Note: the PDK is modified. The flow below ran on IHP SG13G2 with a modified .lib file, in which the cells' delays, pin capacitances and power were randomly rescaled. The results are therefore not those of the original IHP SG13G2. The other PDK files (.lef, .gds, wire RC) are unchanged.

==> src/rtl/mem_port_arbiter_if.sv <==
// Bus bundle between the fetch stage, the memory stage, the unified memory and mem_port_arbiter.
// slave = arbiter side, master = requesters/memory side.
interface mem_port_arbiter_if #(
    parameter int ADDR_W = 20,
    parameter int DATA_W = 16
);
    // Fetch handshake: if_gnt accepts the address in the same cycle;
    // if_valid/if_rdata return the word one cycle later.
    logic                if_req;
    logic [ADDR_W-1:0]   if_addr;
    logic                if_gnt;
    logic                if_valid;
    logic [DATA_W-1:0]   if_rdata;
    logic                stall_fetch;

    // Memory-stage handshake: ms_req and its fields are held until ms_gnt
    // (final beat issued); ms_done pulses the cycle after ms_gnt.
    logic                ms_req;
    logic                ms_we;
    logic                ms_wide;
    logic [ADDR_W-1:0]   ms_addr;
    logic [2*DATA_W-1:0] ms_wdata;
    logic                ms_gnt;
    logic                ms_done;
    logic [2*DATA_W-1:0] ms_rdata;

    // Single-port memory with synchronous read.
    logic [ADDR_W-1:0]   mem_addr;
    logic                mem_we;
    logic [DATA_W-1:0]   mem_wdata;
    logic [DATA_W-1:0]   mem_rdata;

    modport slave (
        input  if_req, if_addr, ms_req, ms_we, ms_wide, ms_addr, ms_wdata, mem_rdata,
        output if_gnt, if_valid, if_rdata, stall_fetch, ms_gnt, ms_done, ms_rdata,
               mem_addr, mem_we, mem_wdata
    );

    modport master (
        output if_req, if_addr, ms_req, ms_we, ms_wide, ms_addr, ms_wdata, mem_rdata,
        input  if_gnt, if_valid, if_rdata, stall_fetch, ms_gnt, ms_done, ms_rdata,
               mem_addr, mem_we, mem_wdata
    );
endinterface

==> src/rtl/mem_port_arbiter.sv <==
// Shares one memory port between fetch and memory stage; splits wide MS accesses into two beats.
// Optional macro ARB_RR_EN: round-robin IDLE arbitration instead of fixed MS > IF priority.
module mem_port_arbiter #(
    parameter int ADDR_W = 20,
    parameter int DATA_W = 16
) (
    input  logic              clk,
    input  logic              reset,
    mem_port_arbiter_if.slave bus,
    output logic              dbg_state_o
);

    typedef enum logic {S_IDLE, S_MS_HI} state_e;
    typedef enum logic [1:0] {TAG_NONE, TAG_IF, TAG_MS_LO, TAG_MS_HI} tag_e;

    state_e              state_q, state_d;
    tag_e                tag_q, tag_d;
    logic                tag_we_q, tag_wide_q;
    logic [DATA_W-1:0]   lo_q;
    logic [DATA_W-1:0]   if_rdata_q;
    logic [2*DATA_W-1:0] ms_rdata_q;

    logic                pick_ms, pick_if;
    logic                ms_beat0, ms_beat1, if_issue;
    logic                if_valid, ms_done, ms_rd_upd;
    logic [2*DATA_W-1:0] ms_rdata_new;

`ifdef ARB_RR_EN
    logic                last_win_ms_q;
`endif

    always_comb begin
        pick_ms = 1'b0;
        pick_if = 1'b0;
        if (state_q == S_IDLE) begin
`ifdef ARB_RR_EN
            pick_ms = bus.ms_req & (~bus.if_req | ~last_win_ms_q);
`else
            pick_ms = bus.ms_req;
`endif
            pick_if = bus.if_req & ~pick_ms;
        end
    end

    assign ms_beat0 = ~reset & pick_ms;
    assign ms_beat1 = ~reset & (state_q == S_MS_HI);
    assign if_issue = ~reset & pick_if;

    always_comb begin
        state_d = S_IDLE;
        if (ms_beat0 && bus.ms_wide) state_d = S_MS_HI;

        tag_d = TAG_NONE;
        if (ms_beat1)      tag_d = TAG_MS_HI;
        else if (ms_beat0) tag_d = TAG_MS_LO;
        else if (if_issue) tag_d = TAG_IF;
    end

    // Second beat addresses the next word; the adder wraps at the top of memory.
    always_comb begin
        bus.mem_addr = '0;
        if (ms_beat1)      bus.mem_addr = bus.ms_addr + ADDR_W'(1);
        else if (ms_beat0) bus.mem_addr = bus.ms_addr;
        else if (if_issue) bus.mem_addr = bus.if_addr;
    end

    assign bus.mem_we      = (ms_beat0 | ms_beat1) & bus.ms_we;
    assign bus.mem_wdata   = ~bus.mem_we ? '0 :
                             ms_beat1 ? bus.ms_wdata[2*DATA_W-1:DATA_W] : bus.ms_wdata[DATA_W-1:0];
    assign bus.if_gnt      = if_issue;
    assign bus.ms_gnt      = ms_beat1 | (ms_beat0 & ~bus.ms_wide);
    assign bus.stall_fetch = bus.if_req & ~if_issue;

    // Response side is decoded from last cycle's tag, aligned with mem_rdata.
    assign if_valid  = ~reset & (tag_q == TAG_IF);
    assign ms_done   = ~reset & ((tag_q == TAG_MS_HI) | ((tag_q == TAG_MS_LO) & ~tag_wide_q));
    assign ms_rd_upd = ms_done & ~tag_we_q;
    assign ms_rdata_new = (tag_q == TAG_MS_HI) ? {bus.mem_rdata, lo_q}
                                               : {{DATA_W{1'b0}}, bus.mem_rdata};

    assign bus.if_valid = if_valid;
    assign bus.if_rdata = if_valid ? bus.mem_rdata : if_rdata_q;
    assign bus.ms_done  = ms_done;
    assign bus.ms_rdata = ms_rd_upd ? ms_rdata_new : ms_rdata_q;
    assign dbg_state_o  = (state_q == S_MS_HI);

    always_ff @(posedge clk) begin
        if (reset) begin
            state_q    <= S_IDLE;
            tag_q      <= TAG_NONE;
            tag_we_q   <= 1'b0;
            tag_wide_q <= 1'b0;
            lo_q       <= '0;
            if_rdata_q <= '0;
            ms_rdata_q <= '0;
`ifdef ARB_RR_EN
            last_win_ms_q <= 1'b0;
`endif
        end else begin
            state_q <= state_d;
            tag_q   <= tag_d;
            if (ms_beat0) begin
                tag_we_q   <= bus.ms_we;
                tag_wide_q <= bus.ms_wide;
            end
            if ((tag_q == TAG_MS_LO) && tag_wide_q) lo_q <= bus.mem_rdata;
            if (if_valid)  if_rdata_q <= bus.mem_rdata;
            if (ms_rd_upd) ms_rdata_q <= ms_rdata_new;
`ifdef ARB_RR_EN
            if (ms_beat0)      last_win_ms_q <= 1'b1;
            else if (if_issue) last_win_ms_q <= 1'b0;
`endif
        end
    end

endmodule

==> src/flat_wrapper.sv <==
// flat-port wrapper written by rule: the top's interface ports become plain ports
module mem_port_arbiter_flat 
#(
    parameter int ADDR_W = 20,
    parameter int DATA_W = 16
)
  (clk, reset, dbg_state_o, bus_if_req, bus_if_addr, bus_ms_req, bus_ms_we, bus_ms_wide, bus_ms_addr, bus_ms_wdata, bus_mem_rdata, bus_if_gnt, bus_if_valid, bus_if_rdata, bus_stall_fetch, bus_ms_gnt, bus_ms_done, bus_ms_rdata, bus_mem_addr, bus_mem_we, bus_mem_wdata);
  mem_port_arbiter_if #(.ADDR_W(ADDR_W), .DATA_W(DATA_W)) bus_i ();
  input  logic clk;
  input  logic reset;
  output logic dbg_state_o;
  input wire logic [$bits(bus_i.if_req)-1:0] bus_if_req;
  input wire logic [$bits(bus_i.if_addr)-1:0] bus_if_addr;
  input wire logic [$bits(bus_i.ms_req)-1:0] bus_ms_req;
  input wire logic [$bits(bus_i.ms_we)-1:0] bus_ms_we;
  input wire logic [$bits(bus_i.ms_wide)-1:0] bus_ms_wide;
  input wire logic [$bits(bus_i.ms_addr)-1:0] bus_ms_addr;
  input wire logic [$bits(bus_i.ms_wdata)-1:0] bus_ms_wdata;
  input wire logic [$bits(bus_i.mem_rdata)-1:0] bus_mem_rdata;
  output wire logic [$bits(bus_i.if_gnt)-1:0] bus_if_gnt;
  output wire logic [$bits(bus_i.if_valid)-1:0] bus_if_valid;
  output wire logic [$bits(bus_i.if_rdata)-1:0] bus_if_rdata;
  output wire logic [$bits(bus_i.stall_fetch)-1:0] bus_stall_fetch;
  output wire logic [$bits(bus_i.ms_gnt)-1:0] bus_ms_gnt;
  output wire logic [$bits(bus_i.ms_done)-1:0] bus_ms_done;
  output wire logic [$bits(bus_i.ms_rdata)-1:0] bus_ms_rdata;
  output wire logic [$bits(bus_i.mem_addr)-1:0] bus_mem_addr;
  output wire logic [$bits(bus_i.mem_we)-1:0] bus_mem_we;
  output wire logic [$bits(bus_i.mem_wdata)-1:0] bus_mem_wdata;
  assign bus_i.if_req = bus_if_req;
  assign bus_i.if_addr = bus_if_addr;
  assign bus_i.ms_req = bus_ms_req;
  assign bus_i.ms_we = bus_ms_we;
  assign bus_i.ms_wide = bus_ms_wide;
  assign bus_i.ms_addr = bus_ms_addr;
  assign bus_i.ms_wdata = bus_ms_wdata;
  assign bus_i.mem_rdata = bus_mem_rdata;
  assign bus_if_gnt = bus_i.if_gnt;
  assign bus_if_valid = bus_i.if_valid;
  assign bus_if_rdata = bus_i.if_rdata;
  assign bus_stall_fetch = bus_i.stall_fetch;
  assign bus_ms_gnt = bus_i.ms_gnt;
  assign bus_ms_done = bus_i.ms_done;
  assign bus_ms_rdata = bus_i.ms_rdata;
  assign bus_mem_addr = bus_i.mem_addr;
  assign bus_mem_we = bus_i.mem_we;
  assign bus_mem_wdata = bus_i.mem_wdata;
  mem_port_arbiter #(.ADDR_W(ADDR_W), .DATA_W(DATA_W)) u_core (.clk(clk), .reset(reset), .bus(bus_i), .dbg_state_o(dbg_state_o));
endmodule
==> config.mk <==
export PLATFORM = ihp-sg13g2
export DESIGN_NAME = mem_port_arbiter_flat
export DESIGN_NICKNAME = d
export VERILOG_FILES = /design/src/rtl/mem_port_arbiter_if.sv /design/src/rtl/mem_port_arbiter.sv /design/src/flat_wrapper.sv
export SDC_FILE = /design/constraint.sdc
export NUM_CORES = 1
export LEC_CHECK = 0
export BUFFER_PORTS_ARGS = -buffer_cell sg13g2_buf_4
export CORE_ASPECT_RATIO = 1.25
export CORE_MARGIN = 20
export CORE_UTILIZATION = 55
export CTS_CLUSTER_DIAMETER = 100
export DETAILED_ROUTE_END_ITERATION = 12
export HOLD_SLACK_MARGIN = 0.12
export LIB_FILES = /design/modified/sg13g2_stdcell_typ_1p20V_25C.lib
export PLACE_DENSITY = 0.95
export SYNTH_ARGS = -nofsm -noshare
export SYNTH_HDL_FRONTEND = slang
export SYNTH_SLANG_ARGS = --single-unit
==> constraint.sdc <==
create_clock -name clk -period 1.35 [get_ports clk]
set_input_delay 0.0675 -clock clk [delete_from_list [all_inputs] [get_ports clk]]
set_output_delay 0.0675 -clock clk [all_outputs]
set_load 0.02 [all_outputs]
==> ihp-sg13g2_excerpts/config.mk <==
# Some lines of ihp-sg13g2/config.mk
# A value set with ?= is a default, which the design's own settings replace.
export DONT_USE_CELLS += \
sg13g2_lgcp_1 \
sg13g2_sighold \
sg13g2_slgcp_1 \
sg13g2_dfrbp_2
export CORE_MARGIN ?= 17.5
export PLACE_DENSITY ?= 0.65
export MIN_ROUTING_LAYER    ?= Metal2
export MAX_ROUTING_LAYER    ?= Metal5
==> ihp-sg13g2_excerpts/tech.lef <==
# Some lines of ihp-sg13g2/lef/sg13g2_tech.lef
LAYER Metal1
  TYPE ROUTING ;
  DIRECTION HORIZONTAL ;
  PITCH 0.42 ;
  WIDTH 0.16 ;
END Metal1
LAYER Metal2
  TYPE ROUTING ;
  DIRECTION VERTICAL ;
  PITCH 0.48 ;
  WIDTH 0.20 ;
END Metal2
LAYER Metal3
  TYPE ROUTING ;
  DIRECTION HORIZONTAL ;
  PITCH 0.42 ;
  WIDTH 0.20 ;
END Metal3
LAYER Metal4
  TYPE ROUTING ;
  DIRECTION VERTICAL ;
  PITCH 0.48 ;
  WIDTH 0.20 ;
END Metal4
LAYER Metal5
  TYPE ROUTING ;
  DIRECTION HORIZONTAL ;
  PITCH 0.42 ;
  WIDTH 0.20 ;
END Metal5
# Some lines of ihp-sg13g2/lef/sg13g2_stdcell.lef
SITE CoreSite
  CLASS CORE ;
  SIZE 0.48 BY 3.78 ;
END CoreSite
==> ihp-sg13g2_excerpts/setRC.tcl <==
# Some lines of ihp-sg13g2/setRC.tcl
# kohm/um and pF/um, for estimates until the routed wires are extracted.
set_layer_rc -layer Metal2 -resistance 2.53519E-03 -capacitance 1.69121E-04
set_layer_rc -layer Metal3 -resistance 1.54329E-03 -capacitance 1.82832E-04
set_layer_rc -layer Metal4 -resistance 6.31424E-04 -capacitance 1.66454E-04
set_layer_rc -layer Metal5 -resistance 6.84051E-04 -capacitance 8.57431E-05
set_wire_rc -signal -resistance 2.07259E-03 -capacitance 1.73072E-04
set_wire_rc -clock -resistance 2.48603E-03 -capacitance 1.44812E-04
==> ihp-sg13g2_excerpts/modified/cells.lib <==
/* Modified .lib (not the original IHP SG13G2 values) */
/* Excerpt of the modified library that the flow read. Cells: for some kinds of gate, the type with
   the most instances after synthesis (run 1). Some cells of the worst setup path after layout (run
   1) are included. Some of that path's arcs have their delay table, with only the index points near
   the path's slews and loads. The other tables are samples, cut to their first index points.
   Everything else is left out. */
/* /design/modified/sg13g2_stdcell_typ_1p20V_25C.lib (modified) */
library (sg13g2_stdcell_typ_1p20V_25C) {
  delay_model : table_lookup;
  capacitive_load_unit (1,pf);
  leakage_power_unit : "1pW";
  time_unit : "1ns";
  voltage_unit : "1V";
  input_threshold_pct_fall : 50;
  input_threshold_pct_rise : 50;
  nom_voltage : 1.2;
  output_threshold_pct_fall : 50;
  output_threshold_pct_rise : 50;
  slew_lower_threshold_pct_fall : 20;
  slew_lower_threshold_pct_rise : 20;
  slew_upper_threshold_pct_fall : 80;
  slew_upper_threshold_pct_rise : 80;
  power_lut_template (POWER_7x7ds1) {
    variable_1 : input_transition_time;
    variable_2 : total_output_net_capacitance;
  }
  lu_table_template (TIMING_DELAY_7x7ds1) {
    variable_1 : input_net_transition;
    variable_2 : total_output_net_capacitance;
  }
  power_lut_template (passive_POWER_7x1ds1) {
    variable_1 : input_transition_time;
  }
  cell (sg13g2_a21oi_1) {
    area : 9.072;
    cell_leakage_power : 108.753;
    pin (Y) {
      direction : "output";
      function : "!((A1*A2)+B1)";
      max_capacitance : 0.3;
      timing () {
        related_pin : "A1";
        timing_sense : negative_unate;
        timing_type : combinational;
        cell_rise (TIMING_DELAY_7x7ds1) {
          index_1 ("0.0186, 0.0966");
          index_2 ("0.001, 0.0234, 0.039");
          values ( \
            "0.0455029, 0.173342, 0.260674", \
            "0.0704684, 0.204827, 0.29257" \
          );
        }
      }
    }
    pin (A1) {
      direction : "input";
      capacitance : 0.00310434;
    }
    pin (A2) {
      direction : "input";
      capacitance : 0.00314097;
    }
    pin (B1) {
      direction : "input";
      capacitance : 0.00296464;
    }
  }
  cell (sg13g2_and2_1) {
    area : 9.072;
    cell_leakage_power : 119.721;
    pin (X) {
      direction : "output";
      function : "(A*B)";
      max_capacitance : 0.3;
      timing () {
        related_pin : "A";
        timing_sense : positive_unate;
        timing_type : combinational;
        cell_rise (TIMING_DELAY_7x7ds1) {
          index_1 ("0.0186, 0.0966, 0.174");
          index_2 ("0.001, 0.0234");
          values ( \
            "0.0477342, 0.097259", \
            "0.0709108, 0.121136", \
            "0.0861199, 0.13694" \
          );
        }
      }
    }
    pin (A) {
      direction : "input";
      capacitance : 0.0021866;
    }
    pin (B) {
      direction : "input";
      capacitance : 0.00218106;
    }
  }
  cell (sg13g2_buf_1) {
    area : 7.2576;
    cell_leakage_power : 122.452;
    pin (X) {
      direction : "output";
      function : "A";
      max_capacitance : 0.3;
      timing () {
        related_pin : "A";
        timing_sense : positive_unate;
        timing_type : combinational;
        cell_rise (TIMING_DELAY_7x7ds1) {
          index_1 ("0.0186, 0.0966, 0.174");
          index_2 ("0.039, 0.0648, 0.108");
          values ( \
            "0.103279, 0.150032, 0.22813", \
            "0.125369, 0.172048, 0.250266", \
            "0.139323, 0.186081, 0.264194" \
          );
        }
        cell_fall (TIMING_DELAY_7x7ds1) {
          index_1 ("0.0186, 0.0966");
          index_2 ("0.001, 0.0234");
          values ( \
            "0.0342539, 0.0701292", \
            "0.0555628, 0.0923884" \
          );
        }
      }
    }
    pin (A) {
      direction : "input";
      capacitance : 0.00201442;
    }
  }
  cell (sg13g2_buf_4) {
    area : 14.5152;
    pin (X) {
      direction : "output";
      function : "A";
      max_capacitance : 1.2;
      timing () {
        related_pin : "A";
        timing_sense : positive_unate;
        timing_type : combinational;
        cell_rise (TIMING_DELAY_7x7ds1) {
          index_1 ("0.0186, 0.0966");
          index_2 ("0.001, 0.0936, 0.156");
          values ( \
            "0.0460608, 0.0952068, 0.123821", \
            "0.0731653, 0.12308, 0.151546" \
          );
        }
      }
    }
    pin (A) {
      direction : "input";
      capacitance : 0.00329491;
    }
  }
  cell (sg13g2_dfrbpq_1) {
    area : 48.9888;
    cell_leakage_power : 403.308;
    pin (Q) {
      direction : "output";
      function : "IQ";
      max_capacitance : 0.3;
      timing () {
        related_pin : "CLK";
        timing_sense : non_unate;
        timing_type : rising_edge;
        cell_rise (TIMING_DELAY_7x7ds1) {
          index_1 ("0.0186, 0.0966");
          index_2 ("0.001, 0.0234");
          values ( \
            "0.123486, 0.175029", \
            "0.153168, 0.205165" \
          );
        }
      }
    }
    pin (CLK) {
      direction : "input";
      capacitance : 0.00210496;
      internal_power () {
        rise_power (passive_POWER_7x1ds1) {
          index_1 ("0.0186, 0.0966, 0.174");
          values ( \
            "0.00938978, 0.00906142, 0.00908386" \
          );
        }
      }
    }
    pin (D) {
      direction : "input";
      capacitance : 0.00107891;
    }
    pin (RESET_B) {
      direction : "input";
      capacitance : 0.00386586;
    }
    ff (IQ,IQN) {
      clear : "RESET_B'";
      clocked_on : "CLK";
      next_state : "D";
    }
  }
  cell (sg13g2_inv_1) {
    area : 5.4432;
    cell_leakage_power : 39.062;
    pin (Y) {
      direction : "output";
      function : "!(A)";
      max_capacitance : 0.3;
      timing () {
        related_pin : "A";
        timing_sense : negative_unate;
        timing_type : combinational;
        cell_fall (TIMING_DELAY_7x7ds1) {
          index_1 ("0.0186, 0.0966");
          index_2 ("0.001, 0.0234");
          values ( \
            "0.0145152, 0.0526682", \
            "0.0289695, 0.0860305" \
          );
        }
      }
    }
    pin (A) {
      direction : "input";
      capacitance : 0.00255203;
    }
  }
  cell (sg13g2_mux2_1) {
    area : 18.144;
    cell_leakage_power : 135.486;
    pin (X) {
      direction : "output";
      function : "(!S*A0)+(S*A1)";
      max_capacitance : 0.3;
      timing () {
        related_pin : "A0";
        timing_sense : positive_unate;
        timing_type : combinational;
        cell_rise (TIMING_DELAY_7x7ds1) {
          index_1 ("0.0186, 0.0966");
          index_2 ("0.001, 0.0234");
          values ( \
            "0.0754296, 0.142855", \
            "0.109336, 0.177079" \
          );
        }
      }
      internal_power () {
        related_pin : "S";
        rise_power (POWER_7x7ds1) {
          index_1 ("0.0186, 0.0966, 0.174");
          index_2 ("0.001, 0.0234, 0.039");
          values ( \
            "0.00807833, 0.00841706, 0.00844153", \
            "0.00799703, 0.00831859, 0.00837057", \
            "0.00796926, 0.00822781, 0.00828263" \
          );
        }
      }
    }
    pin (A0) {
      direction : "input";
      capacitance : 0.00325324;
    }
    pin (A1) {
      direction : "input";
      capacitance : 0.00337499;
    }
    pin (S) {
      direction : "input";
      capacitance : 0.00590886;
    }
  }
  cell (sg13g2_nand2_1) {
    area : 7.2576;
    cell_leakage_power : 82.8705;
    pin (Y) {
      direction : "output";
      function : "!(A*B)";
      max_capacitance : 0.3;
      internal_power () {
        related_pin : "B";
        rise_power (POWER_7x7ds1) {
          index_1 ("0.0186, 0.0966");
          index_2 ("0.001, 0.0234");
          values ( \
            "0.00117007, 0.00125857", \
            "0.00107857, 0.00117692" \
          );
        }
      }
    }
    pin (A) {
      direction : "input";
      capacitance : 0.00279935;
    }
    pin (B) {
      direction : "input";
      capacitance : 0.00288878;
    }
  }
  cell (sg13g2_nand3_1) {
    area : 9.072;
    pin (Y) {
      direction : "output";
      function : "!(A*B*C)";
      max_capacitance : 0.3;
      timing () {
        related_pin : "A";
        timing_sense : negative_unate;
        timing_type : combinational;
        cell_fall (TIMING_DELAY_7x7ds1) {
          index_1 ("0.0186, 0.0966, 0.174, 0.3294");
          index_2 ("0.001, 0.0234, 0.039");
          values ( \
            "0.0456868, 0.187453, 0.284238", \
            "0.0721974, 0.225764, 0.323101", \
            "0.0890585, 0.262422, 0.361685", \
            "0.112472, 0.323655, 0.432769" \
          );
        }
      }
    }
    pin (A) {
      direction : "input";
      capacitance : 0.00279338;
    }
    pin (B) {
      direction : "input";
      capacitance : 0.00291921;
    }
    pin (C) {
      direction : "input";
      capacitance : 0.00288979;
    }
  }
  cell (sg13g2_nor2b_1) {
    area : 9.072;
    cell_leakage_power : 104.206;
    pin (Y) {
      direction : "output";
      function : "!(A+!B_N)";
      max_capacitance : 0.3;
    }
    pin (A) {
      direction : "input";
      capacitance : 0.00283578;
    }
    pin (B_N) {
      direction : "input";
      capacitance : 0.00219795;
    }
  }
  cell (sg13g2_nor4_2) {
    area : 21.7728;
    pin (Y) {
      direction : "output";
      function : "!(A+B+C+D)";
      max_capacitance : 0.6;
      timing () {
        related_pin : "C";
        timing_sense : negative_unate;
        timing_type : combinational;
        cell_rise (TIMING_DELAY_7x7ds1) {
          index_1 ("0.0186, 0.0966");
          index_2 ("0.001, 0.0468");
          values ( \
            "0.0722768, 0.28954", \
            "0.0909804, 0.310177" \
          );
        }
      }
    }
    pin (A) {
      direction : "input";
      capacitance : 0.00558611;
    }
    pin (B) {
      direction : "input";
      capacitance : 0.00554565;
    }
    pin (C) {
      direction : "input";
      capacitance : 0.0055019;
    }
    pin (D) {
      direction : "input";
      capacitance : 0.00536795;
    }
  }
  cell (sg13g2_o21ai_1) {
    area : 9.072;
    cell_leakage_power : 89.9144;
    pin (Y) {
      direction : "output";
      function : "!((A1+A2)*B1)";
      max_capacitance : 0.3;
      timing () {
        related_pin : "A1";
        timing_sense : negative_unate;
        timing_type : combinational;
        cell_rise (TIMING_DELAY_7x7ds1) {
          index_1 ("0.0186, 0.0966");
          index_2 ("0.001, 0.0234, 0.039");
          values ( \
            "0.0621626, 0.207973, 0.307815", \
            "0.0886739, 0.23811, 0.338215" \
          );
        }
      }
    }
    pin (A1) {
      direction : "input";
      capacitance : 0.00364127;
    }
    pin (A2) {
      direction : "input";
      capacitance : 0.00360785;
    }
    pin (B1) {
      direction : "input";
      capacitance : 0.0034664;
    }
  }
  cell (sg13g2_or4_1) {
    area : 14.5152;
    cell_leakage_power : 70.7421;
    pin (X) {
      direction : "output";
      function : "(A+B+C+D)";
      max_capacitance : 0.3;
      timing () {
        related_pin : "A";
        timing_sense : positive_unate;
        timing_type : combinational;
        cell_rise (TIMING_DELAY_7x7ds1) {
          index_1 ("0.0186, 0.0966, 0.174");
          index_2 ("0.001, 0.0234, 0.039");
          values ( \
            "0.0695765, 0.141307, 0.186817", \
            "0.113949, 0.185522, 0.231048", \
            "0.144611, 0.217456, 0.262816" \
          );
        }
      }
    }
    pin (A) {
      direction : "input";
      capacitance : 0.00269136;
    }
    pin (B) {
      direction : "input";
      capacitance : 0.00259704;
    }
    pin (C) {
      direction : "input";
      capacitance : 0.00256297;
    }
    pin (D) {
      direction : "input";
      capacitance : 0.00247758;
    }
  }
  cell (sg13g2_tiehi) {
    area : 7.2576;
    cell_leakage_power : 48.7755;
    pin (L_HI) {
      direction : "output";
      function : "1";
    }
  }
}
# results with the modified .lib
Use of the excerpt's cells after synthesis (run 1)
{"cell_type": "nand2_1", "count": 117, "area_um2": 849.1}
{"cell_type": "dfrbpq_1", "count": 69, "area_um2": 3380.2}
{"cell_type": "mux2_1", "count": 49, "area_um2": 889.1}
{"cell_type": "a21oi_1", "count": 48, "area_um2": 435.5}
{"cell_type": "nor2b_1", "count": 37, "area_um2": 335.7}
{"cell_type": "buf_1", "count": 35, "area_um2": 254.0}
{"cell_type": "nand3_1", "count": 28, "area_um2": 254.0}
{"cell_type": "o21ai_1", "count": 17, "area_um2": 154.2}
{"cell_type": "inv_1", "count": 15, "area_um2": 81.6}
{"cell_type": "and2_1", "count": 5, "area_um2": 45.4}
{"cell_type": "or4_1", "count": 4, "area_um2": 58.1}
{"cell_type": "nor4_2", "count": 2, "area_um2": 43.5}
{"cell_type": "buf_4", "count": 2, "area_um2": 29.0}
{"cell_type": "tiehi", "count": 1, "area_um2": 7.3}
{"cell_type": "other types (18)", "count": 88, "area_um2": 968.4}
{"cell_type": "all cells", "count": 517, "area_um2": 7785.1}

Cell delays on the worst setup path of the routed design (run 1)
Loads are pin plus wire capacitance. Wire resistance can move a delay away from a plain table lookup.
{"block": "layout_launch", "path_type": "reg-to-output", "launch_clock_arrival_ns": 0.1938}
{"cell_type": "dfrbpq_1", "pins": "CLK->Q", "edge_in_out": "rise->rise", "input_wire_delay_ns": 0.0000, "in_slew_ns": 0.0182, "fanout": 5, "load_pF": 0.0234, "arc_delay_ns": 0.1746, "out_arrival_ns": 0.3684}
{"cell_type": "inv_1", "pins": "A->Y", "edge_in_out": "rise->fall", "input_wire_delay_ns": 0.0006, "in_slew_ns": 0.0798, "fanout": 3, "load_pF": 0.0170, "arc_delay_ns": 0.0634, "out_arrival_ns": 0.4323}
{"cell_type": "nor4_2", "pins": "C->Y", "edge_in_out": "fall->rise", "input_wire_delay_ns": 0.0003, "in_slew_ns": 0.0514, "fanout": 5, "load_pF": 0.0260, "arc_delay_ns": 0.1988, "out_arrival_ns": 0.6313}
{"cell_type": "buf_2", "pins": "A->X", "edge_in_out": "rise->rise", "input_wire_delay_ns": 0.0007, "in_slew_ns": 0.2114, "fanout": 7, "load_pF": 0.0369, "arc_delay_ns": 0.1193, "out_arrival_ns": 0.7514}
{"cell_type": "buf_1", "pins": "A->X", "edge_in_out": "rise->rise", "input_wire_delay_ns": 0.0003, "in_slew_ns": 0.0569, "fanout": 8, "load_pF": 0.0395, "arc_delay_ns": 0.1146, "out_arrival_ns": 0.8663}
{"cell_type": "nand3_1", "pins": "A->Y", "edge_in_out": "rise->fall", "input_wire_delay_ns": 0.0004, "in_slew_ns": 0.1079, "fanout": 1, "load_pF": 0.0058, "arc_delay_ns": 0.1083, "out_arrival_ns": 0.9750}
{"cell_type": "buf_1", "pins": "A->X", "edge_in_out": "fall->fall", "input_wire_delay_ns": 0.0000, "in_slew_ns": 0.0862, "fanout": 2, "load_pF": 0.0115, "arc_delay_ns": 0.0699, "out_arrival_ns": 1.0450}
{"cell_type": "nand2_1", "pins": "B->Y", "edge_in_out": "fall->rise", "input_wire_delay_ns": 0.0002, "in_slew_ns": 0.0297, "fanout": 1, "load_pF": 0.0121, "arc_delay_ns": 0.0654, "out_arrival_ns": 1.1105}
{"cell_type": "buf_4", "pins": "A->X", "edge_in_out": "rise->rise", "input_wire_delay_ns": 0.0002, "in_slew_ns": 0.0698, "fanout": 1, "load_pF": 0.0322, "arc_delay_ns": 0.0802, "out_arrival_ns": 1.1909}
{"block": "layout_capture", "t_arrival_ns": 1.1918, "t_required_ns": 1.2825, "setup_slack_ns": 0.0907}

# results with the modified .lib
==> results.txt, run 1 <==
* Aggregate routed wire length: 26.1 mm
- Total count of hold-check failures in the final report: 0
- The worst hold path terminates at u_core.tag_q[1]$_SDFF_PP0_.
- Power share of the combinational group: 0.157
* Cell internal power dissipation: between 3 and 4 mW
- DR vias/cell: about 6.1
- In this run the core area contains 34 standard-cell rows.
- Average cell area after synthesis: about 15 sq um
- Synthesized netlist cell count: roughly 520
- Core Area: between 10000 and 15000 sq um
- The clock period could shrink to 1.26 ns.
- Along the worst hold path, the cell count comes to 4.
- Total Power Consumption: 4.65 mW
- In this run the power density over the cells is around 400 nW/um^2.
- The cell sitting at the root of the clock tree is a sg13g2_buf_4.
* Routed vias: 5025
- In this run the static leakage power is between 200 and 250 nW.
* Well-Tap Cells: 0
- In the final layout, the share of cells above drive strength 1 is 0.279.
* Synth unique cells: 32
- Worst min-delay path class: primary input to register
- Of all nets on the critical path, the largest fanout is 8.
* RR Endpoint: u_core.ms_rdata_q[10]$_SDFF_PP0_
* Switching share of power: 0.204
- The worst setup path is launched from a register.
- After routing the design area is between 10000 and 15000 sq um.
- The worst setup path is captured at an output pin.
- Total clock buffers created by CTS: 17
* Post-detailed-route count of antenna-violating nets: 0
- Summing all placed instances gives a cell area of around 11000 sq um.
- Ranked by instance count, the synthesized netlist is headed by sg13g2_nand2_1, sg13g2_dfrbpq_1, sg13g2_mux2_1.
* Metal4 layer wire length in the routed design: approximately 2.2 mm
- After detailed routing, the number of remaining DRC violations is 0.
- Htree depth: 4
- Peak supply drop: 9.89 mV
* Starting density of the core: 0.571
* Number of global-route vias before repair: between 5000 and 6000
* Clock-pin slew reported for the worst setup and hold paths after clock tree synthesis: about 0.020 ns
- The most used flip-flop cell after synthesis is sg13g2_dfrbpq_1.
- CP Class: register to output pin
* Final clock period utilization by the worst path: 0.933
* Wire length on Metal2: 12.9 mm
- Horizontal die dimension: between 100 and 150 um
- TritonCTS built the clock tree.
- Before antenna repair, the detailed router went through 5 iterations.
- The final reports fail on max-fanout violations.
- Setup slack on the worst reg-to-reg path comes out at between 0.2 and 0.3 ns.
* IO Count: between 150 and 200
- Run status: finished with violations
- sg13g2_nand2_1 is the most common cell in the netlist.
- Reg-to-reg critical path startpoint: u_core.tag_q[1]$_SDFF_PP0_
- Worst Reg-to-Reg Cells: 5
- The startpoint identified for the worst hold timing path is reset.
* Part of the power in the clock network: 0.322
- Cell type contributing the most total cell area after synthesis: sg13g2_dfrbpq_1
* Max Slew Vio Count: 0
* Fraction of synthesized cell area taken by the top area cell type: 0.434
- Number of port buffers: between 150 and 200
- Global-route wire length before repair: slightly below 40 mm
* Portion of the post-synthesis area used by sequential elements: 0.434
- The wire-length estimate of the detail-placed layout is around 18 mm.
* Peak Freq: just under 800 MHz
* Area delta synth->final: 51.9%
- Layout Nets: 914
- The clock arrives with between 0.002 and 0.0025 ns of skew.
- Total global routing track utilization: 0.139
* GPL Wtd Cong: 0.655
- Maximum buffer depth of the clock tree: 2
- 1st-iter DRT viols: about 430
* CTS sink count: between 60 and 70
- ANT cells: 0
* Antenna violations before repair: 0
- After detailed routing, the Metal3 layer carries around 11 mm of wire.
- Die footprint: 25300 sq um
* Pin count of the biggest net entering global routing: 17
* Arrival time at the worst endpoint: approximately 1.2 ns
- Area of the mapped netlist: about 8000 sq um
- Die Y-Extent: about 170 um
- At the pin with the least slew margin, the transition time is about 0.29 ns.
- In this run the tightest slew margin relative to its limit is 0.885.
* Sequential Power Share: 0.521
- For this run, the number of Yosys warnings is 1.
* Max-cap violations: 0
- Max-fanout violation count: 1
- Setup violations remaining at the end of the flow were counted as 0.
- Counting flops and latches in the post-synthesis netlist gives ~70.
* Required time at the worst-slack endpoint: 1.28 ns
* Synth area leaders: sg13g2_dfrbpq_1, sg13g2_mux2_1, sg13g2_nand2_1
- Switching power of the nets: around 0.95 mW
* Latest clock arrival within the worst-skew pair: 0.20 ns
- Dividing the detail-routed wire length by the instance count gives 31.5 um.
- After global routing the overflow that remains totals 0.
[timing repair]
item                                    CTS  global route
pin swaps                                 1             1
endpoints found under the hold margin    41             0
resized for setup                         0             1
endpoints found under the setup margin    8            15
setup buffers                             2             2
hold buffers                             22             0
[final cells by class]
| cell class | count | area [sq um] |
|---|---|---|
| Multi-Input combinational cell | 384 | 3920 |
| Timing Repair Buffer | 264 | 3460 |
| Sequential cell | 69 | 3380 |
| Fill cell | 418 | 1810 |
| Tie cell | 69 | 501 |
| Clock buffer | 28 | 492 |
| Inverter | 15 | 81.6 |
[stage by stage]
stage          std cells  setup WS [ns]  TNS, ns   util  hold WS, ns
3_3_place_gp         775          0.279        0  0.802        0.203
5_1_grt              829        -0.0449  -0.0879  0.868        0.133
6_report             829         0.0907        0  0.868        0.132
2_1_floorplan        585          0.400        0      -        0.143
3_5_place_dp         775          0.197        0  0.802        0.210
4_1_cts              827         0.0125        0  0.866        0.122
[state kept, by name, indices dropped and copies added, names as in the netlist]
signal and flops:
u_core.ms_rdata_q 32, u_core.if_rdata_q 16, u_core.lo_q 16, u_core.tag_q 2, u_core.dbg_state_o 1, u_core.tag_we_q 1
u_core.tag_wide_q 1
[cells by family after synthesis]
group / after synthesis / share of synthesized area
compound gates: 88 / 0.113
flops: 69 / 0.434
simple gates: 247 / 0.275
other cells: 1 / 0.000932
mux: 49 / 0.114
buf+inv: 63 / 0.0634
[placed cells by master, fill, tap and decap left out, types with 4 or more instances in the layout]
| cell type | synthesis | layout |
|---|---|---|
| sg13g2_mux2_1 | 49 | 49 |
| sg13g2_a22oi_1 | 13 | 13 |
| sg13g2_dlygate4sd3_1 | 0 | 22 |
| sg13g2_nand3b_1 | 4 | 4 |
| sg13g2_nand2b_1 | 4 | 4 |
| sg13g2_inv_1 | 15 | 15 |
| sg13g2_nand4_1 | 9 | 9 |
| sg13g2_nor3_1 | 10 | 10 |
| sg13g2_nor2b_1 | 37 | 37 |
| sg13g2_buf_1 | 35 | 54 |
| sg13g2_buf_8 | 2 | 16 |
| sg13g2_dfrbpq_1 | 69 | 69 |
| sg13g2_or4_1 | 4 | 4 |
| sg13g2_and2_1 | 5 | 5 |
| sg13g2_buf_4 | 2 | 185 |
| sg13g2_a21oi_1 | 48 | 48 |
| sg13g2_o21ai_1 | 17 | 17 |
| sg13g2_nand3_1 | 28 | 28 |
| sg13g2_tiehi | 1 | 69 |
| sg13g2_buf_2 | 9 | 15 |
| sg13g2_nor2_1 | 10 | 10 |
| sg13g2_nand2_1 | 117 | 117 |
| sg13g2_a21oi_2 | 9 | 9 |
[power by group through the flow]
stage	combinational, mW	clock [mW]	sequential (mW)
2_1_floorplan	0.302	0	2.43
3_3_place_gp	0.629	0	2.43
3_5_place_dp	0.652	0	2.43
4_1_cts	0.703	1.47	2.42
5_1_grt	0.777	1.59	2.42
6_report	0.730	1.50	2.42
[worst max-delay path by stage]
| stage | startpoint | end | slack, ns |
|---|---|---|---|
| detailed placement | u_core.dbg_state_o$_SDFF_PP0_ | bus_mem_wdata[11] | 0.20 |
| finish | u_core.tag_q[1]$_SDFF_PP0_ | bus_ms_rdata[28] | 0.09 |
| global route | u_core.tag_q[1]$_SDFF_PP0_ | bus_ms_rdata[28] | -0.04 |
| CTS | u_core.tag_q[1]$_SDFF_PP0_ | bus_ms_rdata[28] | 0.01 |
| global placement | reset | u_core.ms_rdata_q[10]$_SDFF_PP0_ | 0.28 |
| floorplan | u_core.tag_q[1]$_SDFF_PP0_ | u_core.ms_rdata_q[10]$_SDFF_PP0_ | 0.40 |
[worst max-delay path, cell delays in order (launching register included)]
cell             delay, ns
sg13g2_dfrbpq_1       0.17
sg13g2_inv_1          0.06
sg13g2_nor4_2         0.20
sg13g2_buf_2          0.12
sg13g2_buf_1          0.11
sg13g2_nand3_1        0.11
sg13g2_buf_1          0.07
sg13g2_nand2_1        0.07
sg13g2_buf_4          0.08
[layer usage]
layer | up-vias | part of all wire | GRT usage
Metal5 | - | 0.0025 | 0
Metal4 | 11 | 0.086 | 0.0167
Metal3 | 318 | 0.42 | 0.198
Metal2 | 2342 | 0.49 | 0.363
Metal1 | 2354 | - | -
Power figures use the tool's default switching activity.
==> run 2, diff against run 1 <==
Settings changed: ABC_AREA set to 1.
# results with the modified .lib
==> run 2 against run 1 <==
The flow finishes with violations (max-fanout violations, negative setup slack). Critical path depth is 8 higher. Core utilization is 4.2 points higher. Fmax is 16% lower. First-iteration DRC count is 12% higher. Cell area is 0.34% higher. Area after synthesis is 2.8% lower. Wire length is 2.1% lower. Worst hold slack better by 0.034 ns. Count of clock-buffer cells in the layout stayed put. Die area is 2.1% lower. Critical endpoint is now bus_mem_addr[19]. Largest cell class is now buffers. Highest routed layer unchanged.
==> results.txt, run 2 <==
* GPL Wtd Cong: ~0.65
- Portion of the post-synthesis area used by sequential elements: 0.447
* Well-Tap Cells: 0
- Synth unique cells: 20
- Area delta synth->final: 56.9%
- Peak supply drop: about 5.3 mV
- between 150 and 200 I/O pins were placed.
* DR vias/cell: 5.90
* Peak Freq: roughly 670 MHz
- In the finished design, the share of the clock period the worst path needs comes to 1.11.
* Starting density of the core: 0.580
- Clock tree synthesis found a total of 69 sinks.
- Global-route wire length before repair: about 35 mm
* Area after DPL: ~11000 sq um
- Root buffer cell: sg13g2_buf_4
- The tool flagged a number of max-cap violations equal to 0.
- Number of placement rows: 33
- Residual overflow from global routing: 0
- The library cell used most frequently in the layout, excluding fill and tap cells, is sg13g2_nor2_1.
- PwrDens: 396 nW/um^2
- Total count of hold-check failures in the final report: 0
* Top layer reached by signal wires: Metal5
- Fraction of synthesized cell area taken by the top area cell type: 0.447
- TritonCTS clock tree: built
- Run status: finished with violations
- After the first detailed-routing iteration, the DRC count stood at approximately 490.
- Arrival time at the worst endpoint: between 1 and 1.5 ns
- Metal4 layer wire length in the routed design: 2.82 mm
- With fillers left out, the area of the finished cells amounts to roughly 12000 sq um.
* Routed vias: ~5500
* Synthesized netlist cell count: 598
* Number of global-route vias before repair: around 4900
- Averaged over all synthesized cells, the footprint is approximately 13 sq um.
- The number of antenna violations at the first check in global routing came to 0.
* Max-fanout violation count: 1
* Die Y-Extent: around 170 um
- Buffers inserted during clock tree synthesis total 17.
- Metal3 routed wirelength: about 10 mm
- Synth warn: 1
- For the pin with the worst max-slew slack, the measured transition is slightly below 0.4 ns.
- CP endpoint kind: output pin
- Htree depth: 4
- Once detail routing completed, the nets flagged for antenna violations numbered 0.
- After synthesis, the most frequently instantiated cells are sg13g2_nor2_1, sg13g2_inv_1, sg13g2_nor3_1.
* Share of post-route cells with drive strength above 1: 0.240
- The path class of the tightest hold or removal check is primary input to register.
* Remaining max-slew budget at the tightest pin: 0.843
- Area of the mapped netlist: 7560 sq um
- Most used standard cell by instance count after synthesis: sg13g2_nor2_1
- Maximum buffer depth of the clock tree: 2
- By area the synthesized netlist is led by sg13g2_dfrbpq_1, sg13g2_nor2_1, sg13g2_nor3_1.
- Commonest cells after routing, fill and taps aside: sg13g2_nor2_1, sg13g2_buf_4, sg13g2_nor3_1
- Aggregate routed wire length: 25.6 mm
- Number of port buffers: 184
- Total global routing track utilization: 0.128
* Most flop-heavy register: u_core.ms_rdata_q
- The checks that failed: max-fanout violations, negative setup slack.
- Number of search-and-repair iterations in the first detailed-routing pass: 5
- The critical path is of the primary input to output pin type.
- Cell type contributing the most total cell area after synthesis: sg13g2_dfrbpq_1
* Clock-pin slew reported for the worst setup and hold paths after clock tree synthesis: ~0.020 ns
* Leakage power summed over all cells: around 190 nW
* Layout Nets: 1015
- In the routed design, unresolved DRC markers number 0.
- ANT cells: 0
- The die covers between 20000 and 25000 sq um.
* Worst setup slack after placement: about 0.033 ns
- After detailed routing, the average wire length per cell comes to around 28 um.
- Largest regs: u_core.ms_rdata_q x32, u_core.if_rdata_q x16, u_core.lo_q x16
- Final HPWL from detailed placement: 17.7 mm
- Clock skew after layout: between 0.002 and 0.003 ns
- Setup violations remaining at the end of the flow were counted as 4.
- Horizontal die dimension: 145 um
- Latest clock arrival within the worst-skew pair: between 0.15 and 0.2 ns
- Across all setup checks in the final design, the least slack found is -0.144 ns.
- Pin count of the biggest net entering global routing: 17
- The total area inside the core boundary comes to about 13000 sq um.
- Clock period minus worst slack: about 1.5 ns
- Filler cell count: between 300 and 400
- Final design utilization: 0.909
* Critical path startpoint category: primary input
* Required time at the worst-slack endpoint: between 1 and 1.5 ns
- Flip-flop and latch count after synthesis: between 60 and 70
* RSZ-0062 raised after global routing: yes
- Among all flip-flop cells after synthesis, the most frequent one is sg13g2_dfrbpq_1.
- The register with the most flip-flops in the layout has 32 of them.
* Wire length on Metal2: around 12 mm
* Worst-path maximum fanout: 3
- The max-slew violation count came to 0.
[run 2: changes by cell type after synthesis, moves of 7 or more]
cell             change
sg13g2_buf_2         -9
sg13g2_nand3_1      -22
sg13g2_nand2_1     -106
sg13g2_a21oi_2       -9
sg13g2_a22oi_1       -7
sg13g2_nand4_1       -9
sg13g2_a221oi_1     +12
sg13g2_o21ai_1      -13
sg13g2_nor2b_1      -14
sg13g2_mux2_1       -49
sg13g2_nor2_1      +195
sg13g2_nor3_1       +72
sg13g2_inv_1        +67
[run 2: path summary, 6_finish.rpt]
check,start,to,slack [ns],depth (start not counted)
max,bus_ms_addr[1],bus_mem_addr[19],-0.14,16
min,bus_if_req,u_core.tag_q[0]$_SDFF_PP0_,0.17,4
max reg2reg,u_core.tag_q[0]$_SDFF_PP0_,u_core.ms_rdata_q[10]$_SDFF_PP0_,0.30,8
min reg2reg,u_core.lo_q[15]$_SDFFE_PP0P_,u_core.lo_q[15]$_SDFFE_PP0P_,0.24,2
[run 2: what timing repair did]
item	in CTS	in global routing
setup buffers	0	9
gates resized for setup	0	13
hold buffers	21	0
hold endpoints to repair	54	0
endpoints found under the setup margin	0	13
[run 2: worst max-delay path: stages]
cell and delay (ns):
sg13g2_buf_16 0.03, sg13g2_nand2_2 0.06, sg13g2_nor4_2 0.15, sg13g2_nand3_1 0.16, sg13g2_buf_2 0.08, sg13g2_nor4_2 0.08
sg13g2_nand3_1 0.14, sg13g2_nor4_2 0.12, sg13g2_nand3_1 0.10, sg13g2_buf_2 0.07, sg13g2_nor3_2 0.09, sg13g2_xnor2_1 0.08
sg13g2_nor2b_1 0.04, sg13g2_nor2b_1 0.07, sg13g2_inv_1 0.05, sg13g2_buf_8 0.05
[run 2: cells by family after synthesis]
logic type	count (synthesis)	share of synthesized area
other	1	0.000959
and+or+nand+nor	336	0.357
buffers and inverters	118	0.0945
AOI/OAI and AO/OA	73	0.0983
xor gates and xnor gates	1	0.00192
DFF	69	0.447
[run 2: layout make-up]
cell class / instances / area (sq um) / share of cell area
multi-input combinational: 410 / 3470 / 0.292
inverter: 82 / 459 / 0.0387
timing repair buffer: 272 / 3570 / 0.301
clock buffer: 28 / 492 / 0.0414
tie: 69 / 501 / 0.0422
sequential: 69 / 3380 / 0.285
[run 2: metal layers]
layer	up-vias	global-route usage
Metal4	14	0.00975
Metal3	407	0.180
Metal5	-	0
Metal1	2558	-
Metal2	2504	0.348
[run 2: power by group]
part           switching [mW]  internal (mW)  total, mW
registers              0.0170           2.43       2.45
logic                   0.440          0.353      0.793
clock network           0.517          0.945       1.46
[run 2: through the flow]
stage | total power [mW] | setup TNS [ns] | instances | hold WS (ns)
floorplan | 2.76 | 0 | 666 | 0.143
global placement | 3.13 | 0 | 872 | 0.176
detailed placement | 3.16 | 0 | 872 | 0.178
CTS | 4.65 | 0 | 921 | 0.147
global route | 4.85 | -0.719 | 930 | 0.164
finish | 4.70 | -0.439 | 930 | 0.166
